$ cat config.mk
export PLATFORM = ihp-sg13g2
export DESIGN_NAME = multicycle_control_flat
export DESIGN_NICKNAME = d
export VERILOG_FILES = /design/src/rtl/multicycle_control_if.sv /design/src/rtl/multicycle_control.sv /design/src/flat_wrapper.sv
export SDC_FILE = /design/constraint.sdc
export NUM_CORES = 1
export LEC_CHECK = 0
export ABC_AREA = 1
export BUFFER_PORTS_ARGS = -buffer_cell sg13g2_buf_2
export CAP_MARGIN = 20
export CORE_ASPECT_RATIO = 0.8
export CORE_MARGIN = 22
export CORE_UTILIZATION = 53
export DETAILED_ROUTE_END_ITERATION = 8
export PLACE_DENSITY = 0.82
export SETUP_SLACK_MARGIN = 0.15
export SLEW_MARGIN = 20
export SYNTH_ARGS = -nofsm -noshare
export SYNTH_HDL_FRONTEND = slang
export SYNTH_SLANG_ARGS = --single-unit
$ cat constraint.sdc
create_clock -name clk_i -period 2.7 [get_ports clk_i]
set_clock_uncertainty 0.15 [all_clocks]
set_input_delay 0 -clock clk_i [delete_from_list [all_inputs] [get_ports clk_i]]
set_output_delay 0 -clock clk_i [all_outputs]
set_load 0.02 [all_outputs]
$ cat src/rtl/multicycle_control_if.sv
// -----------------------------------------------------------------------------
// multicycle_control_if
//   Memory handshake between the multicycle controller and the unified
//   instruction/data memory.
//   MemReq_o    : request valid (controller -> memory)
//   MemWrite_o  : request is a store (controller -> memory)
//   AddrSrc_o   : address select, 0=PC, 1=ALUOut (controller -> memory mux)
//   mem_ready_i : memory completes the current request this cycle
// -----------------------------------------------------------------------------
interface multicycle_control_if;
    logic MemReq_o;
    logic MemWrite_o;
    logic AddrSrc_o;
    logic mem_ready_i;

    modport master (
        output MemReq_o,
        output MemWrite_o,
        output AddrSrc_o,
        input  mem_ready_i
    );

    modport slave (
        input  MemReq_o,
        input  MemWrite_o,
        input  AddrSrc_o,
        output mem_ready_i
    );
endinterface

$ cat src/rtl/multicycle_control.sv
// -----------------------------------------------------------------------------
// multicycle_control
//   Sequencing FSM for a multicycle RISC-V subset (R-type, addi, lw, sw, beq)
//   sharing one ALU and one unified memory.
//   clk_i, rst_i (async active-low), start_i (run enable, sampled at
//   instruction boundaries), Op_i (opcode from IR), Zero_i (ALU zero flag),
//   mem (memory handshake interface, master side),
//   datapath controls IRWrite_o/PCWrite_o/ALUSrcA_o/ALUSrcB_o/ALUOp_o/
//   ResultSrc_o/RegWrite_o, status Busy_o/Trap_o/TrapCause_o and the
//   retired-instruction counter InstrCount_o.
// -----------------------------------------------------------------------------
module multicycle_control #(
    parameter int CNT_W   = 32,
    parameter int TIMEOUT = 15
) (
    input  logic                 clk_i,
    input  logic                 rst_i,
    input  logic                 start_i,
    input  logic [6:0]           Op_i,
    input  logic                 Zero_i,
    multicycle_control_if.master mem,
    output logic                 IRWrite_o,
    output logic                 PCWrite_o,
    output logic [1:0]           ALUSrcA_o,
    output logic [1:0]           ALUSrcB_o,
    output logic [1:0]           ALUOp_o,
    output logic [1:0]           ResultSrc_o,
    output logic                 RegWrite_o,
    output logic                 Busy_o,
    output logic                 Trap_o,
    output logic [1:0]           TrapCause_o,
    output logic [CNT_W-1:0]     InstrCount_o
);

    typedef enum logic [2:0] {
        S_IDLE   = 3'd0,
        S_FETCH  = 3'd1,
        S_DECODE = 3'd2,
        S_EXEC   = 3'd3,
        S_MEM    = 3'd4,
        S_ALUWB  = 3'd5,
        S_MEMWB  = 3'd6,
        S_TRAP   = 3'd7
    } state_t;

    localparam logic [2:0] CLS_R    = 3'b011;
    localparam logic [2:0] CLS_ADDI = 3'b001;
    localparam logic [2:0] CLS_LW   = 3'b000;
    localparam logic [2:0] CLS_SW   = 3'b010;
    localparam logic [2:0] CLS_BEQ  = 3'b110;

    localparam logic [1:0] CAUSE_NONE    = 2'b00;
    localparam logic [1:0] CAUSE_ILLEGAL = 2'b01;
    localparam logic [1:0] CAUSE_TIMEOUT = 2'b10;

    // Wait counter only needs to reach TIMEOUT-1; the last not-ready cycle traps.
    localparam int                  WAIT_W    = (TIMEOUT > 1) ? $clog2(TIMEOUT + 1) : 1;
    localparam logic [WAIT_W-1:0]   WAIT_LAST = WAIT_W'((TIMEOUT > 0) ? (TIMEOUT - 1) : 0);
    localparam logic [CNT_W-1:0]    CNT_ONE   = {{(CNT_W-1){1'b0}}, 1'b1};

    state_t             state_q, state_d;
    logic [2:0]         cls_q, cls_d;
    logic [WAIT_W-1:0]  wait_q, wait_d;
    logic [CNT_W-1:0]   cnt_q, cnt_d;
    logic               trap_q, trap_d;
    logic [1:0]         cause_q, cause_d;

    logic               retire_s;
    logic               fault_s;
    logic [1:0]         fault_cause_s;
    logic               timeout_s;
    logic               mem_req_s, mem_write_s, addr_src_s;
    logic               ir_write_s, pc_write_s, reg_write_s;
    logic [1:0]         alu_src_a_s, alu_src_b_s, alu_op_s, result_src_s;

    // Only the class bits of the opcode steer sequencing.
    logic               op_unused_s;
    assign op_unused_s = ^Op_i[3:0];

    // A ready in the final allowed wait cycle wins over the timeout.
    assign timeout_s = (TIMEOUT != 0) && !mem.mem_ready_i && (wait_q == WAIT_LAST);

    // Next-state, counters and per-state control outputs.
    always_comb begin
        state_d       = state_q;
        cls_d         = cls_q;
        wait_d        = {WAIT_W{1'b0}};
        cnt_d         = cnt_q;
        trap_d        = trap_q;
        cause_d       = cause_q;
        retire_s      = 1'b0;
        fault_s       = 1'b0;
        fault_cause_s = CAUSE_NONE;
        mem_req_s     = 1'b0;
        mem_write_s   = 1'b0;
        addr_src_s    = 1'b0;
        ir_write_s    = 1'b0;
        pc_write_s    = 1'b0;
        reg_write_s   = 1'b0;
        alu_src_a_s   = 2'b00;
        alu_src_b_s   = 2'b00;
        alu_op_s      = 2'b00;
        result_src_s  = 2'b00;

        case (state_q)
            S_IDLE: begin
                if (start_i) begin
                    state_d = S_FETCH;
                end else begin
                    state_d = S_IDLE;
                end
            end
            S_FETCH: begin
                mem_req_s   = 1'b1;
                alu_src_b_s = 2'b10;
                if (mem.mem_ready_i) begin
                    ir_write_s = 1'b1;
                    pc_write_s = 1'b1;
                    state_d    = S_DECODE;
                end else if (timeout_s) begin
                    fault_s       = 1'b1;
                    fault_cause_s = CAUSE_TIMEOUT;
                end else begin
                    wait_d = wait_q + {{(WAIT_W-1){1'b0}}, 1'b1};
                end
            end
            S_DECODE: begin
                // Branch target = oldPC + offset lands in ALUOut for beq.
                alu_src_a_s = 2'b01;
                alu_src_b_s = 2'b11;
                cls_d       = Op_i[6:4];
                case (Op_i[6:4])
                    CLS_R, CLS_ADDI, CLS_LW, CLS_SW, CLS_BEQ: state_d = S_EXEC;
                    default: begin
                        fault_s       = 1'b1;
                        fault_cause_s = CAUSE_ILLEGAL;
                    end
                endcase
            end
            S_EXEC: begin
                alu_src_a_s = 2'b10;
                case (cls_q)
                    CLS_R: begin
                        alu_op_s = 2'b10;
                        state_d  = S_ALUWB;
                    end
                    CLS_ADDI: begin
                        alu_src_b_s = 2'b01;
                        state_d     = S_ALUWB;
                    end
                    CLS_LW, CLS_SW: begin
                        alu_src_b_s = 2'b01;
                        state_d     = S_MEM;
                    end
                    CLS_BEQ: begin
                        // PC loads the branch target held in ALUOut when taken.
                        alu_op_s   = 2'b01;
                        pc_write_s = Zero_i;
                        retire_s   = 1'b1;
                    end
                    default: begin
                        fault_s       = 1'b1;
                        fault_cause_s = CAUSE_ILLEGAL;
                    end
                endcase
            end
            S_MEM: begin
                mem_req_s   = 1'b1;
                addr_src_s  = 1'b1;
                mem_write_s = (cls_q == CLS_SW);
                if (mem.mem_ready_i) begin
                    if (cls_q == CLS_LW) begin
                        state_d = S_MEMWB;
                    end else begin
                        retire_s = 1'b1;
                    end
                end else if (timeout_s) begin
                    fault_s       = 1'b1;
                    fault_cause_s = CAUSE_TIMEOUT;
                end else begin
                    wait_d = wait_q + {{(WAIT_W-1){1'b0}}, 1'b1};
                end
            end
            S_ALUWB: begin
                reg_write_s = 1'b1;
                retire_s    = 1'b1;
            end
            S_MEMWB: begin
                reg_write_s  = 1'b1;
                result_src_s = 2'b01;
                retire_s     = 1'b1;
            end
            S_TRAP: begin
                state_d = S_TRAP;
            end
            default: begin
                state_d = S_IDLE;
            end
        endcase

        // Faulting instruction is never counted; first cause is kept.
        if (fault_s) begin
            state_d = S_TRAP;
            if (!trap_q) begin
                trap_d  = 1'b1;
                cause_d = fault_cause_s;
            end else begin
                cause_d = cause_q;
            end
        end else if (retire_s) begin
            cnt_d = cnt_q + CNT_ONE;
            if (start_i) begin
                state_d = S_FETCH;
            end else begin
                state_d = S_IDLE;
            end
        end else begin
            cnt_d = cnt_q;
        end
    end

    // State, class, wait counter, retire counter and sticky trap registers.
    always_ff @(posedge clk_i or negedge rst_i) begin
        if (!rst_i) begin
            state_q <= S_IDLE;
            cls_q   <= 3'b000;
            wait_q  <= {WAIT_W{1'b0}};
            cnt_q   <= {CNT_W{1'b0}};
            trap_q  <= 1'b0;
            cause_q <= CAUSE_NONE;
        end else begin
            state_q <= state_d;
            cls_q   <= cls_d;
            wait_q  <= wait_d;
            cnt_q   <= cnt_d;
            trap_q  <= trap_d;
            cause_q <= cause_d;
        end
    end

    assign mem.MemReq_o   = mem_req_s;
    assign mem.MemWrite_o = mem_write_s;
    assign mem.AddrSrc_o  = addr_src_s;
    assign IRWrite_o      = ir_write_s;
    assign PCWrite_o      = pc_write_s;
    assign ALUSrcA_o      = alu_src_a_s;
    assign ALUSrcB_o      = alu_src_b_s;
    assign ALUOp_o        = alu_op_s;
    assign ResultSrc_o    = result_src_s;
    assign RegWrite_o     = reg_write_s;
    assign Busy_o         = (state_q != S_IDLE) && (state_q != S_TRAP);
    assign Trap_o         = trap_q;
    assign TrapCause_o    = cause_q;
    assign InstrCount_o   = cnt_q;

endmodule
$ cat src/flat_wrapper.sv
// flat-port wrapper written by rule: the top's interface ports become plain ports
module multicycle_control_flat 
#(
    parameter int CNT_W   = 32,
    parameter int TIMEOUT = 15
)
  (clk_i, rst_i, start_i, Op_i, Zero_i, IRWrite_o, PCWrite_o, ALUSrcA_o, ALUSrcB_o, ALUOp_o, ResultSrc_o, RegWrite_o, Busy_o, Trap_o, TrapCause_o, InstrCount_o, mem_MemReq_o, mem_MemWrite_o, mem_AddrSrc_o, mem_mem_ready_i);
  multicycle_control_if mem_i ();
  input  logic clk_i;
  input  logic rst_i;
  input  logic start_i;
  input  logic [6:0] Op_i;
  input  logic Zero_i;
  output logic IRWrite_o;
  output logic PCWrite_o;
  output logic [1:0] ALUSrcA_o;
  output logic [1:0] ALUSrcB_o;
  output logic [1:0] ALUOp_o;
  output logic [1:0] ResultSrc_o;
  output logic RegWrite_o;
  output logic Busy_o;
  output logic Trap_o;
  output logic [1:0] TrapCause_o;
  output logic [CNT_W-1:0] InstrCount_o;
  output wire logic [$bits(mem_i.MemReq_o)-1:0] mem_MemReq_o;
  output wire logic [$bits(mem_i.MemWrite_o)-1:0] mem_MemWrite_o;
  output wire logic [$bits(mem_i.AddrSrc_o)-1:0] mem_AddrSrc_o;
  input wire logic [$bits(mem_i.mem_ready_i)-1:0] mem_mem_ready_i;
  assign mem_MemReq_o = mem_i.MemReq_o;
  assign mem_MemWrite_o = mem_i.MemWrite_o;
  assign mem_AddrSrc_o = mem_i.AddrSrc_o;
  assign mem_i.mem_ready_i = mem_mem_ready_i;
  multicycle_control #(.CNT_W(CNT_W), .TIMEOUT(TIMEOUT)) u_core (.clk_i(clk_i), .rst_i(rst_i), .start_i(start_i), .Op_i(Op_i), .Zero_i(Zero_i), .mem(mem_i), .IRWrite_o(IRWrite_o), .PCWrite_o(PCWrite_o), .ALUSrcA_o(ALUSrcA_o), .ALUSrcB_o(ALUSrcB_o), .ALUOp_o(ALUOp_o), .ResultSrc_o(ResultSrc_o), .RegWrite_o(RegWrite_o), .Busy_o(Busy_o), .Trap_o(Trap_o), .TrapCause_o(TrapCause_o), .InstrCount_o(InstrCount_o));
endmodule
# Yosys cells after proc, flatten, opt, wreduce, memory -nomap -nowiden

Index checks and enable logic that the tools add are counted.

$add $sub $neg: 2
$mul: 0
Divide/modulo/power cells: 0
Magnitude comparators: 0
Eq/ne operators: 22
Shifts and indexed selects: 0
Muxes and demuxes: 40
Bitwise gates (word level): 2
Reductions and logical operators: 18

Operators by type and width:

| operator                | count |
|---|---|
| $add A32 B1 Y32 const B | 1 |
| $mux W1                 | 19 |
| $eq A3 B2 Y1 const B    | 6 |
| $eq A3 B3 Y1 const B    | 6 |
| $mux W3                 | 6 |
| $pmux W3 S6             | 1 |
| $mux W4                 | 3 |
| $pmux W2 S3             | 2 |
| $reduce_or A5 Y1        | 2 |
| $eq A3 B1 Y1 const B    | 3 |
| $logic_not A3 Y1        | 3 |
| $ne A4 B1 Y1 const B    | 2 |
| $ne A4 B2 Y1 const B    | 2 |
| $pmux W2 S2             | 2 |
| $reduce_bool A8 Y1      | 1 |
| $reduce_or A2 Y1        | 4 |
| $mux W2                 | 3 |
| $pmux W1 S3             | 2 |
| $pmux W3 S2             | 1 |
| $reduce_and A6 Y1       | 1 |
| $ne A5 B2 Y1 const B    | 1 |
| $add A4 B1 Y4 const B   | 1 |
| $eq A4 B4 Y1 const B    | 1 |
| $reduce_and A2 Y1       | 2 |
| other kinds (7)         | 9 |

Bits in registers: 45
Latch bits: 0
RAM bits: 0
Memory bits (read-only): 0
Input port bits: 12
Output and inout port bits: 50
Logic and storage cells: 90
Memories: 0

# Longest topological paths before layout

Gate-level depths: netlist of run 1.

Depth after elaboration: 7
Gate-level depth with buffers: 13

# Least setup slack after synthesis of run 1

Ideal clock, no wire load.

Kind: flip-flop to flip-flop
Start: register u_core.state_q[2]
End: register u_core.cnt_q[29] (netlist: u_core.InstrCount_o[29])
Arrival time: 1.698 ns
Data required time: 2.425 ns
Path slack: 0.727 ns
Cell stages (with the launch flop): 11
Buffers on the path: 0
Cell sequence: dfrbpq_1 > inv_2 > nor3_2 > nand3_1 > nand3_1 > nand4_1 > nor3_2 > nand4_1 > nor3_2 > nand3_1 > xnor2_1

Longest elaborated chain between the ends: 5
Elaborated cells between the ends (all ways): 12

Ends and longest elaborated chain:

| element                                             | RTL line                  | RTL |
|---|---|---|
| start, declared                                     | multicycle_control.sv:61  | `state_t state_q, state_d;` |
| start signal, assigned                              | multicycle_control.sv:232 | `state_q <= state_d;` |
| $eq A3 B3 Y1 / $eq A3 B1 Y1 (equally long branches) | multicycle_control.sv:105 | `case (state_q)` |
| $reduce_or A2 Y1 (no source line)                   | n/a                       |  |
| $pmux W1 S3                                         | multicycle_control.sv:105 |  |
| $not A1 Y1 (no source line)                         | n/a                       |  |
| $reduce_and A2 Y1 (no source line) *                | n/a                       |  |
| end signal, assigned                                | multicycle_control.sv:228 | `cnt_q <= {CNT_W{1'b0}};` |
| end signal, assigned                                | multicycle_control.sv:235 | `cnt_q <= cnt_d;` |
| end, declared                                       | multicycle_control.sv:64  | `logic [CNT_W-1:0] cnt_q, cnt_d;` |

Mark *: on every way between the ends. The rest lies on a longest branch, timed or not.
A chain may end at the register's enable or synchronous reset.

# Final worst setup path of run 1

Start: register u_core.state_q[0]
End: register u_core.cnt_q[30] (netlist: u_core.InstrCount_o[30])

The elaborated chain is that of the path after synthesis.

==> results.md, run 1 <==
- Vias in the first global route: 1767
- First-pass GRT wire length: 11000 um
- Die height: 120 um
- Hold Path Origin: Zero_i
- FMAX: 451 MHz
- Pwr dens: 397 nW/um^2
- Period utilization: 0.822
- Share of layout cells above drive strength 1: 0.233
- 1st-iter DRT viols: 42
- TritonCTS Buffers: 9
- Drt drc: 0
- Xor/xnor share of the synthesized area: 0.0836
- Total wire length: 6830 um
- Simple-Gate Fraction of Synth Area: 0.231
- LEAKAGE: 162 nW
- Die area: 16700 um^2
- N_diodes: 0
- Initial antenna violation count: 0
- CTS H-tree depth: 3
- Post-synthesis sequential area ratio: 0.577
- Maximum vdd ir drop: 1.96 mV
- Post-DP HPWL: 5620 um
- Post-CTS Resized: 0
- Status: completed
- Synth Net Count: 239
- Routability cong.: 0.511
- Clock latency reported for the late side of the worst-skew pair: 230 ps
- Largest net degree at the start of global routing: 9
- Util after Layout: 0.684
- Distinct cells, synth: 24
- Tap cells: 0
- WP data arrival: 2180 ps
- Post-DR vias/cell: 5.31
- Main combinational cell family by area after synthesis: simple AND/OR/NAND/NOR gates
- Reg2Reg Setup Slack: 480 ps
- Worst-path clk slew: 40 ps
- Vias: 1640
- Worst Max-Slew Pin Slew: 256 ps
- Rows: 19
- Final setup vio count: 0
- Minimum clock period: 2220 ps
- Register bit count reported by yosys: 45
- Critical-path maximum fanout: 5
- RSZ-0062 raised after global routing: false
- Max-cap violations: 0
- Synthesized area: 3820 um^2
- Worst flop-to-flop path startpoint: u_core.state_q[0]$_DFFE_PN0P_
- Metal2 WL: 3820 um
- Worst relative slew slack: 0.898
- Area delta synth->final: 21.7%
- Final #Nets: 320
- Final slew viol count: 0
- Metal4 Wirelength: 18 um
- Post-synthesis mux area share: 0
- GRT overflow: 0
- Critical path capture point type: flip-flop
- Post-synthesis compound-gate area fraction: 0.0537
- IO Pins: 62
- Drt first pass iters: 4
- Tot GR Track Use: 0.0607
- CP Launch Point: u_core.state_q[0]$_DFFE_PN0P_
- Setup TNS: 0 ps
- YS warnings: 1
- Core ar.: 6790 um^2
- Crit path kind: flip-flop to flip-flop
- Detail Route Metal3 WL: 2990 um
- Hold slack: 88.6 ps
- Endpoints failing hold: 0
- Root Driver: buf_4
- Syn Inst Count: 227
- Starting Density: 0.562
- Mean Syn Cell Area: 16.8 um^2
- Crit start category: flip-flop
- Final Instance Area: 4650 um^2
- Hold Crit Class: input port to primary output
- Die X: 139 um
- CTS tree: done
- Max-fanout violation count: 0
- CP Data Required Time: 2660 ps
- Placed Area: 4370 um^2
- Clk buf depth: 2
- I/O Buffers: 56
- Clock sinks: 45
- Post-DRT Antenna Nets: 0
- Routed len/inst: 22.1 um
## final timing paths
path,cells past startpoint,endpoint
max in group asynchronous,5,u_core.cls_q[1]$_DFFE_PN0P_
max reg2reg,12,u_core.InstrCount_o[30]$_DFFE_PN0P_
min,3,PCWrite_o
min in group asynchronous,2,u_core.TrapCause_o[1]$_DFFE_PN0P_
max,12,u_core.InstrCount_o[30]$_DFFE_PN0P_
min reg2reg,1,u_core.InstrCount_o[31]$_DFFE_PN0P_
## worst max-delay path: stages (launching register included)
cell and delay [ps]:
dfrbpq_1 240, nand2_2 110, nor2_2 100, nand3_1 140
nand3_1 160, nand4_1 260, nor3_2 200, nand4_1 170
buf_4 120, nor3_2 140, nand3_1 180, nor2_1 90
a21oi_1 40
## where the power goes
part	internal [W]	switching, W
logic	0.000199	0.000291
registers	0.00103	0.0000609
clock network	0.000126	0.000136
total	0.00136	0.000488
## registers in the layout, summed over array words and instances, names as in the netlist
| name | flops |
|---|---|
| u_core.TrapCause_o | 2 |
| u_core.cls_q | 3 |
| u_core.state_q | 3 |
| u_core.InstrCount_o | 32 |
| u_core.wait_q | 4 |
| u_core.Trap_o | 1 |
## through the flow
stage / std cells / setup WS, ps / power [W]
after global routing: 309 / 237 / 0.00194
final: 309 / 481 / 0.00185
after CTS: 308 / 417 / 0.00186
after detailed placement: 289 / 430 / 0.00157
after global placement: 289 / 516 / 0.00156
after floorplan: 227 / 727 / 0.00139
## kinds of logic after synthesis
logic type	after synthesis
and+or+nand+nor	102
AOI/OAI and AO/OA	21
buffers and inverters	36
xor gates and xnor gates	22
DFF	45
other	1
## cells in the final DEF (no fill, tap or decap), types with 11 or more instances in the layout
cell type / synthesis / layout
nor3_1: 12 / 12
nand3_1: 11 / 11
xnor2_1: 13 / 13
buf_2: 0 / 56
dfrbpq_1: 45 / 45
nor2b_1: 11 / 11
nand2_1: 26 / 26
nor2_1: 22 / 22
a21oi_1: 11 / 11
inv_1: 34 / 37
## final cells by class
| class | count | area, um^2 |
|---|---|---|
| inverters | 35 | 192 |
| repair buffers | 71 | 688 |
| multi-input cells | 145 | 1410 |
| clock buffers | 9 | 131 |
| fillers | 327 | 2140 |
| clock inverters | 3 | 16.3 |
| flip-flops and latches | 45 | 2200 |
| tie cells | 1 | 7.26 |
## what timing repair did
item	4_1_cts	5_1_grt
setup endpoints to repair	0	1
endpoints found under the hold margin	18	0
setup buffers	0	1
hold buffers	7	0
## per-layer routing
layer,GRT usage,share of wire
Metal5,0,0
Metal4,0,0.0026
Metal3,0.0944,0.44
Metal2,0.157,0.56
## synthesized netlist by cell type
cell type / number / area share
nand2b_1: 2 / 0.0048
tielo: 1 / 0.0019
and2_1: 3 / 0.0071
xor2_1: 9 / 0.034
nor2_1: 22 / 0.042
a21oi_1: 11 / 0.026
nor2b_1: 11 / 0.026
buf_1: 1 / 0.0019
nand2_1: 26 / 0.049
inv_1: 34 / 0.048
nand2_2: 1 / 0.0029
nor4_1: 1 / 0.0029
a21o_1: 3 / 0.010
nand3_1: 11 / 0.026
xnor2_1: 13 / 0.049
o21ai_1: 5 / 0.012
a22oi_1: 2 / 0.0057
nor2_2: 1 / 0.0029
nor3_2: 3 / 0.013
inv_2: 1 / 0.0019
and3_1: 1 / 0.0033
nor3_1: 12 / 0.029
nand4_1: 8 / 0.023
dfrbpq_1: 45 / 0.58
No activity file was read; power rests on OpenSTA's default activity.
==> inputs of run 2 (changes only) <==
--- a/config.mk
+++ b/config.mk
@@ -5,14 +5,14 @@
 export SDC_FILE = /design/constraint.sdc
 export NUM_CORES = 1
 export LEC_CHECK = 0
-export ABC_AREA = 1
+export ABC_AREA = 0
 export BUFFER_PORTS_ARGS = -buffer_cell sg13g2_buf_2
 export CAP_MARGIN = 20
 export CORE_ASPECT_RATIO = 0.8
 export CORE_MARGIN = 22
-export CORE_UTILIZATION = 53
+export CORE_UTILIZATION = 49
 export DETAILED_ROUTE_END_ITERATION = 8
-export PLACE_DENSITY = 0.82
+export PLACE_DENSITY = 0.78
 export SETUP_SLACK_MARGIN = 0.15
 export SLEW_MARGIN = 20
 export SYNTH_ARGS = -nofsm -noshare
==> constraint.sdc (replaced) <==
create_clock -name clk_i -period 1.85 [get_ports clk_i]
set_clock_uncertainty 0.15 [all_clocks]
set_input_delay 0 -clock clk_i [delete_from_list [all_inputs] [get_ports clk_i]]
set_output_delay 0 -clock clk_i [all_outputs]
set_load 0.02 [all_outputs]
==> results.md, run 2 <==
- YS warnings: 1 (unchanged)
- Post-synthesis sequential area ratio: 0.528 (was 0.577)
- Tap cells: 0 (unchanged)
- 1st-iter DRT viols: 71 (was 42)
- Clock sinks: 45 (unchanged)
- Max reg flops: 32 (unchanged)
- Post-DRT Antenna Nets: 0 (unchanged)
- CP Buf/Inv Count: 2 (was 1)
- Post-DP HPWL: 6210 um (was 5620 um)
- Vias in the first global route: 1928 (was 1767)
- Hold Path Stages: 3 (unchanged)
- Setup TNS: 0 ps (unchanged)
- Syn Inst Count: 227 (unchanged)
- Final setup vio count: 0 (unchanged)
- Post-DR vias/cell: 5.99 (was 5.31)
- First-pass GRT wire length: 12200 um (was 11000 um)
- FF-to-FF path depth: 7 (was 12)
- Yosys top cell area share: 0.528 (was 0.577)
- Main combinational cell family by area after synthesis: simple AND/OR/NAND/NOR gates (unchanged)
- CTS H-tree depth: 3 (unchanged)
- Layout filler cell count: 424 (was 327)
- CP max-delay cell: dfrbpq_1 (was nand4_1)
- Largest net degree at the start of global routing: 9 (unchanged)
- Pwr dens: 608 nW/um^2 (was 397 nW/um^2)
- Crit-path max cell delay: 230 ps (was 260 ps)
- Crit start category: flip-flop (unchanged)
- Post-synthesis mux area share: 0.0130 (was 0)
- Hold Crit Class: input port to primary output (unchanged)
- Final #Nets: 327 (was 320)
- Core ar.: 8150 um^2 (was 6790 um^2)
- Share of layout cells above drive strength 1: 0.241 (was 0.233)
- Period utilization: 0.852 (was 0.822)
- Minimum clock period: 1580 ps (was 2220 ps)
- Pre-CTS setup slack: 222 ps (was 430 ps)
- Simple-Gate Fraction of Synth Area: 0.248 (was 0.231)
- Most common cell after layout, fill and taps aside: buf_2 (unchanged)
- Most frequent cells in the layout: buf_2 (57), dfrbpq_1 (45), buf_1 (24) (was buf_2 (56), dfrbpq_1 (45), inv_1 (37))
- Ys flop type: dfrbpq_1 (unchanged)
- Maximum vdd ir drop: 9.40 mV (was 1.96 mV)
- CP Data Required Time: 1800 ps (was 2660 ps)
- Synth Net Count: 239 (unchanged)
- Synth area leader: dfrbpq_1 (unchanged)
- Vias: 1892 (was 1640)
- I/O Buffers: 56 (unchanged)
- Drt drc: 0 (unchanged)
- TritonCTS Buffers: 9 (unchanged)
- Critical-path maximum fanout: 8 (was 5)
- Endpoints failing hold: 0 (unchanged)
- Status: completed (unchanged)
- Max-fanout violation count: 0 (unchanged)
- Starting Density: 0.512 (was 0.562)
- Max-cap violations: 0 (unchanged)
- GRT overflow: 0 (unchanged)
- N_diodes: 0 (unchanged)
- Area delta synth->final: 20.0% (was 21.7%)
- Die X: 147 um (was 139 um)
- Die area: 18600 um^2 (was 16700 um^2)
- Critical path capture point type: flip-flop (unchanged)
- Worst relative slew slack: 0.896 (was 0.898)
- CTS tree: done (unchanged)
- IO Pins: 62 (unchanged)
- CP Cell Sequence: and4_1 > and3_1 > nand4_1 > buf_2 > buf_1 > nor3_1 > xor2_1 (was nand2_2 > nor2_2 > nand3_1 > nand3_1 > nand4_1 > nor3_2 > nand4_1 > buf_4 > nor3_2 > nand3_1 > nor2_1 > a21oi_1)
- Tot GR Track Use: 0.0585 (was 0.0607)
- Reg2Reg Setup Slack: 270 ps (was 480 ps)
- Most common cell in the netlist: dfrbpq_1 (unchanged)
- Clk buf depth: 2 (unchanged)
- Mean Syn Cell Area: 18.4 um^2 (was 16.8 um^2)
- Crit path kind: flip-flop to flip-flop (unchanged)
- Die height: 127 um (was 120 um)
- Final slew viol count: 0 (unchanged)
- Rows: 21 (was 19)
- FMAX: 634 MHz (was 451 MHz)
- Worst-path clk slew: 40 ps (about the same)
- Total wire length: 7740 um (was 6830 um)
- Critical path's top delay family: simple AND/OR/NAND/NOR gates (unchanged)
- RSZ-0062 raised after global routing: false (unchanged)
- Distinct cells, synth: 30 (was 24)
- PnR worst setup slack: 274 ps (was 481 ps)
- Initial antenna violation count: 0 (unchanged)
- Stages on the worst setup path: 7 (was 12)
- Root Driver: buf_4 (unchanged)
- Xor/xnor share of the synthesized area: 0.129 (was 0.0836)
- Drt first pass iters: 4 (unchanged)
- Synthesized area: 4180 um^2 (was 3820 um^2)
- Register bit count reported by yosys: 45 (unchanged)
- LEAKAGE: 223 nW (was 162 nW)
- Top post-synthesis cells by count: dfrbpq_1 (45), xnor2_1 (20), xor2_1 (17) (was dfrbpq_1 (45), inv_1 (34), nand2_1 (26))
- Routed len/inst: 24.5 um (was 22.1 um)
- WP data arrival: 1530 ps (was 2180 ps)
- Top post-synthesis cells by area: dfrbpq_1 (53%), xnor2_1 (7.0%), xor2_1 (5.9%), nand4_1 (4.2%), nor4_2 (3.6%) (was dfrbpq_1 (58%), nand2_1 (4.9%), xnor2_1 (4.9%), inv_1 (4.8%), nor2_1 (4.2%))
- Clock latency reported for the late side of the worst-skew pair: 230 ps (about the same)
- Routability cong.: 0.550 (was 0.511)
- Worst Max-Slew Pin Slew: 261 ps (was 256 ps)
- Post-synthesis compound-gate area fraction: 0.0391 (was 0.0537)
run 2: cell types whose count changed after synthesis, moves of 5 or more:
cell | previous run | this run
inv_1 | 34 | 12
nand2_1 | 26 | 10
nand4_1 | 8 | 16
nor2_1 | 22 | 14
xor2_1 | 9 | 17
nor2b_1 | 11 | 4
nor4_2 | 0 | 7
xnor2_1 | 13 | 20
a21oi_1 | 11 | 5
nor4_1 | 1 | 7
and2_1 | 3 | 8
run 2: cell type report:
cell class	count	area [um^2]	share of cell area
clock buffers	9	131	0.0261
inverters	12	65.3	0.0130
repair buffers	87	789	0.157
flip-flops and latches	45	2200	0.440
multi-input cells	159	1800	0.359
clock inverters	3	16.3	0.00326
tie cells	1	7.26	0.00145
run 2: cells by family (layout without fill, tap and decap cells):
kind of cell | after synthesis | count (layout)
flip-flops | 45 | 45
buffers and inverters | 22 | 111
other | 1 | 1
XOR/XNOR | 37 | 37
AND/OR/NAND/NOR | 102 | 102
AO/OA/AOI/OAI | 17 | 17
multiplexers | 3 | 3
run 2: report_power, final:
part / internal, W / switching, W
Sequential: 0.00155 / 0.000145
Clock: 0.000183 / 0.000201
Combinational: 0.000395 / 0.000579
Total: 0.00212 / 0.000924
run 2: layer usage:
| layer | global-route usage | vias up | wire [um] |
|---|---|---|---|
| Metal1 | - | 1001 | - |
| Metal2 | 0.146 | 860 | 3890 |
| Metal3 | 0.0943 | 31 | 3660 |
| Metal4 | 0 | 0 | 189 |
| Metal5 | 0 | - | 0 |
run 2: worst paths after layout:
path	from	end
setup / recovery	u_core.InstrCount_o[3]$_DFFE_PN0P_	u_core.InstrCount_o[20]$_DFFE_PN0P_
hold / removal	Zero_i	PCWrite_o
setup reg to reg	u_core.InstrCount_o[3]$_DFFE_PN0P_	u_core.InstrCount_o[20]$_DFFE_PN0P_
hold reg to reg	u_core.InstrCount_o[31]$_DFFE_PN0P_	u_core.InstrCount_o[31]$_DFFE_PN0P_
max in group asynchronous	rst_i	u_core.InstrCount_o[17]$_DFFE_PN0P_
min in group asynchronous	rst_i	u_core.state_q[1]$_DFFE_PN0P_
run 2: through the flow:
| stage | utilization | instance area (um^2) | total power (W) | hold WS, ps | std cells |
|---|---|---|---|---|---|
| CTS | 0.613 | 5000 | 0.00307 | 88.9 | 315 |
| global placement | 0.583 | 4750 | 0.00264 | 24.4 | 297 |
| finish | 0.615 | 5010 | 0.00305 | 86.1 | 316 |
| global route | 0.615 | 5010 | 0.00321 | 97.0 | 316 |
| floorplan | - | 4180 | 0.00232 | -54.4 | 227 |
| detailed placement | 0.583 | 4750 | 0.00267 | 33.5 | 297 |
run 2: timing repair:
action,CTS,global route
setup buffers,0,1
endpoints found under the setup margin,0,10
hold buffers,6,0
gates resized for setup,0,2
endpoints found under the hold margin,17,0
run 2: worst min-delay path, stage by stage:
cell and delay, ps:
buf_2 50, a21o_1 90, buf_2 100
==> inputs of run 3 (changes only) <==
--- a/config.mk
+++ b/config.mk
@@ -13,6 +13,7 @@
 export CORE_UTILIZATION = 49
 export DETAILED_ROUTE_END_ITERATION = 8
 export PLACE_DENSITY = 0.78
+export REMOVE_ABC_BUFFERS = 1
 export SETUP_SLACK_MARGIN = 0.15
 export SLEW_MARGIN = 20
 export SYNTH_ARGS = -nofsm -noshare
==> results.md, run 3 (same netlist as run 2, synthesis figures left out) <==
- Status: completed (unchanged)
- Clock latency reported for the late side of the worst-skew pair: 230 ps (about the same)
- Clk buf depth: 2 (unchanged)
- Hold Crit Class: input port to primary output (unchanged)
- Worst Max-Slew Pin Slew: 292 ps (was 261 ps)
- Crit path kind: flip-flop to flip-flop (unchanged)
- Period utilization: 0.879 (was 0.852)
- GRT overflow: 0 (unchanged)
- TritonCTS Buffers: 9 (unchanged)
- Core ar.: 8150 um^2 (unchanged)
- Final setup vio count: 0 (unchanged)
- Worst relative slew slack: 0.883 (was 0.896)
- 1st-iter DRT viols: 87 (was 71)
- Tap cells: 0 (unchanged)
- Endpoints failing hold: 0 (unchanged)
- Routability cong.: 0.548 (was 0.550)
- Rows: 21 (unchanged)
- Starting Density: 0.512 (unchanged)
- Drt drc: 0 (unchanged)
- Drt first pass iters: 4 (unchanged)
- Final slew viol count: 0 (unchanged)
- Die height: 127 um (unchanged)
- Die area: 18600 um^2 (unchanged)
- Share of layout cells above drive strength 1: 0.248 (was 0.241)
- Maximum vdd ir drop: 4.83 mV (was 9.40 mV)
- Area delta synth->final: 19.9% (was 20.0%)
- Max-cap violations: 0 (unchanged)
- Most common cell after layout, fill and taps aside: buf_2 (unchanged)
- IO Pins: 62 (unchanged)
- Post-DR vias/cell: 5.81 (was 5.99)
- Final #Nets: 325 (was 327)
- LEAKAGE: 222 nW (was 223 nW)
- Vias: 1825 (was 1892)
- Largest net degree at the start of global routing: 9 (unchanged)
- Detail Route Metal3 WL: 3340 um (was 3660 um)
- Total wire length: 7520 um (was 7740 um)
- CP Data Required Time: 1800 ps (about the same)
- CTS H-tree depth: 3 (unchanged)
- PnR worst setup slack: 224 ps (was 274 ps)
- Max reg flops: 32 (unchanged)
- CTS tree: done (unchanged)
- FF-to-FF path depth: 7 (unchanged)
- FMAX: 615 MHz (was 634 MHz)
- Minimum clock period: 1630 ps (was 1580 ps)
- Max-fanout violation count: 0 (unchanged)
- Vias in the first global route: 1865 (was 1928)
- Critical path capture point type: flip-flop (unchanged)
- Root Driver: buf_4 (unchanged)
- Critical-path maximum fanout: 8 (unchanged)
- Hold Path Stages: 3 (unchanged)
- Initial antenna violation count: 0 (unchanged)
- Pwr dens: 607 nW/um^2 (was 608 nW/um^2)
- WP data arrival: 1580 ps (was 1530 ps)
- Clock sinks: 45 (unchanged)
- I/O Buffers: 56 (unchanged)
- Crit start category: flip-flop (unchanged)
- Metal4 Wirelength: 50 um (was 189 um)
- Post-DRT Antenna Nets: 0 (unchanged)
- First-pass GRT wire length: 11500 um (was 12200 um)
- Post-DP HPWL: 5920 um (was 6210 um)
- Routed len/inst: 23.9 um (was 24.5 um)
- Pre-CTS setup slack: 200 ps (was 222 ps)
- Most frequent cells in the layout: buf_2 (58), dfrbpq_1 (45), buf_1 (21) (was buf_2 (57), dfrbpq_1 (45), buf_1 (24))
- Worst-path clk slew: 40 ps (about the same)
- Metal2 WL: 4130 um (was 3890 um)
- N_diodes: 0 (unchanged)
- RSZ-0062 raised after global routing: false (unchanged)
- Hold slack: 88.4 ps (was 86.1 ps)
- Die X: 147 um (unchanged)
- Tot GR Track Use: 0.0549 (was 0.0585)
==> run 3: cell type report <==
type	instances	area [um^2]
Multi-Input combinational cell	159	1810
Clock buffer	9	131
Tie cell	1	7.26
Sequential cell	45	2200
Fill cell	431	3150
Timing Repair Buffer	85	777
Inverter	12	65.3
Clock inverter	3	16.3
==> run 3: final timing paths <==
check / startpoint / endpoint / slack (ps)
setup / recovery: u_core.state_q[2]$_DFFE_PN0P_ / u_core.InstrCount_o[15]$_DFFE_PN0P_ / 220
hold / removal: Zero_i / PCWrite_o / 90
setup reg to reg: u_core.state_q[2]$_DFFE_PN0P_ / u_core.InstrCount_o[15]$_DFFE_PN0P_ / 220
hold reg to reg: u_core.InstrCount_o[31]$_DFFE_PN0P_ / u_core.InstrCount_o[31]$_DFFE_PN0P_ / 130
max in group asynchronous: rst_i / u_core.InstrCount_o[23]$_DFFE_PN0P_ / 880
min in group asynchronous: rst_i / u_core.InstrCount_o[8]$_DFFE_PN0P_ / 230
==> run 3: metrics by stage <==
step	cells	cell area [um^2]	setup TNS (ps)	utilization	power [W]
after floorplan	217	4070	-1980	-	0.00227
after global placement	292	4720	0	0.579	0.00263
after detailed placement	292	4720	0	0.579	0.00266
after CTS	310	4960	0	0.609	0.00305
after global routing	314	5010	0	0.614	0.00319
final	314	5010	0	0.614	0.00304
==> run 3: metal layers <==
metal / GRT usage / vias up / share of wire
Metal2: 0.139 / 817 / 0.55
Metal1: - / 996 / -
Metal3: 0.0874 / 12 / 0.44
Metal4: 0 / 0 / 0.0066
Metal5: 0 / - / 0
==> run 3: report_power, final <==
part | internal [W] | switching, W
registers | 0.00155 | 0.000133
logic | 0.000392 | 0.000584
clock network | 0.000183 | 0.000202
==> run 3: worst max-delay path, cell delays in order (launching register included) <==
cell	delay [ps]
dfrbpq_1	210
buf_1	150
nor4_2	310
nor3_2	120
buf_2	150
buf_1	140
nor3_1	150
xor2_1	130
==> run 3: what timing repair did <==
| action | 4_1_cts | 5_1_grt |
|---|---|---|
| gates resized for setup | 0 | 2 |
| setup buffers | 0 | 4 |
| hold buffers | 6 | 0 |
| setup endpoints to repair | 0 | 19 |
| endpoints found under the hold margin | 15 | 0 |
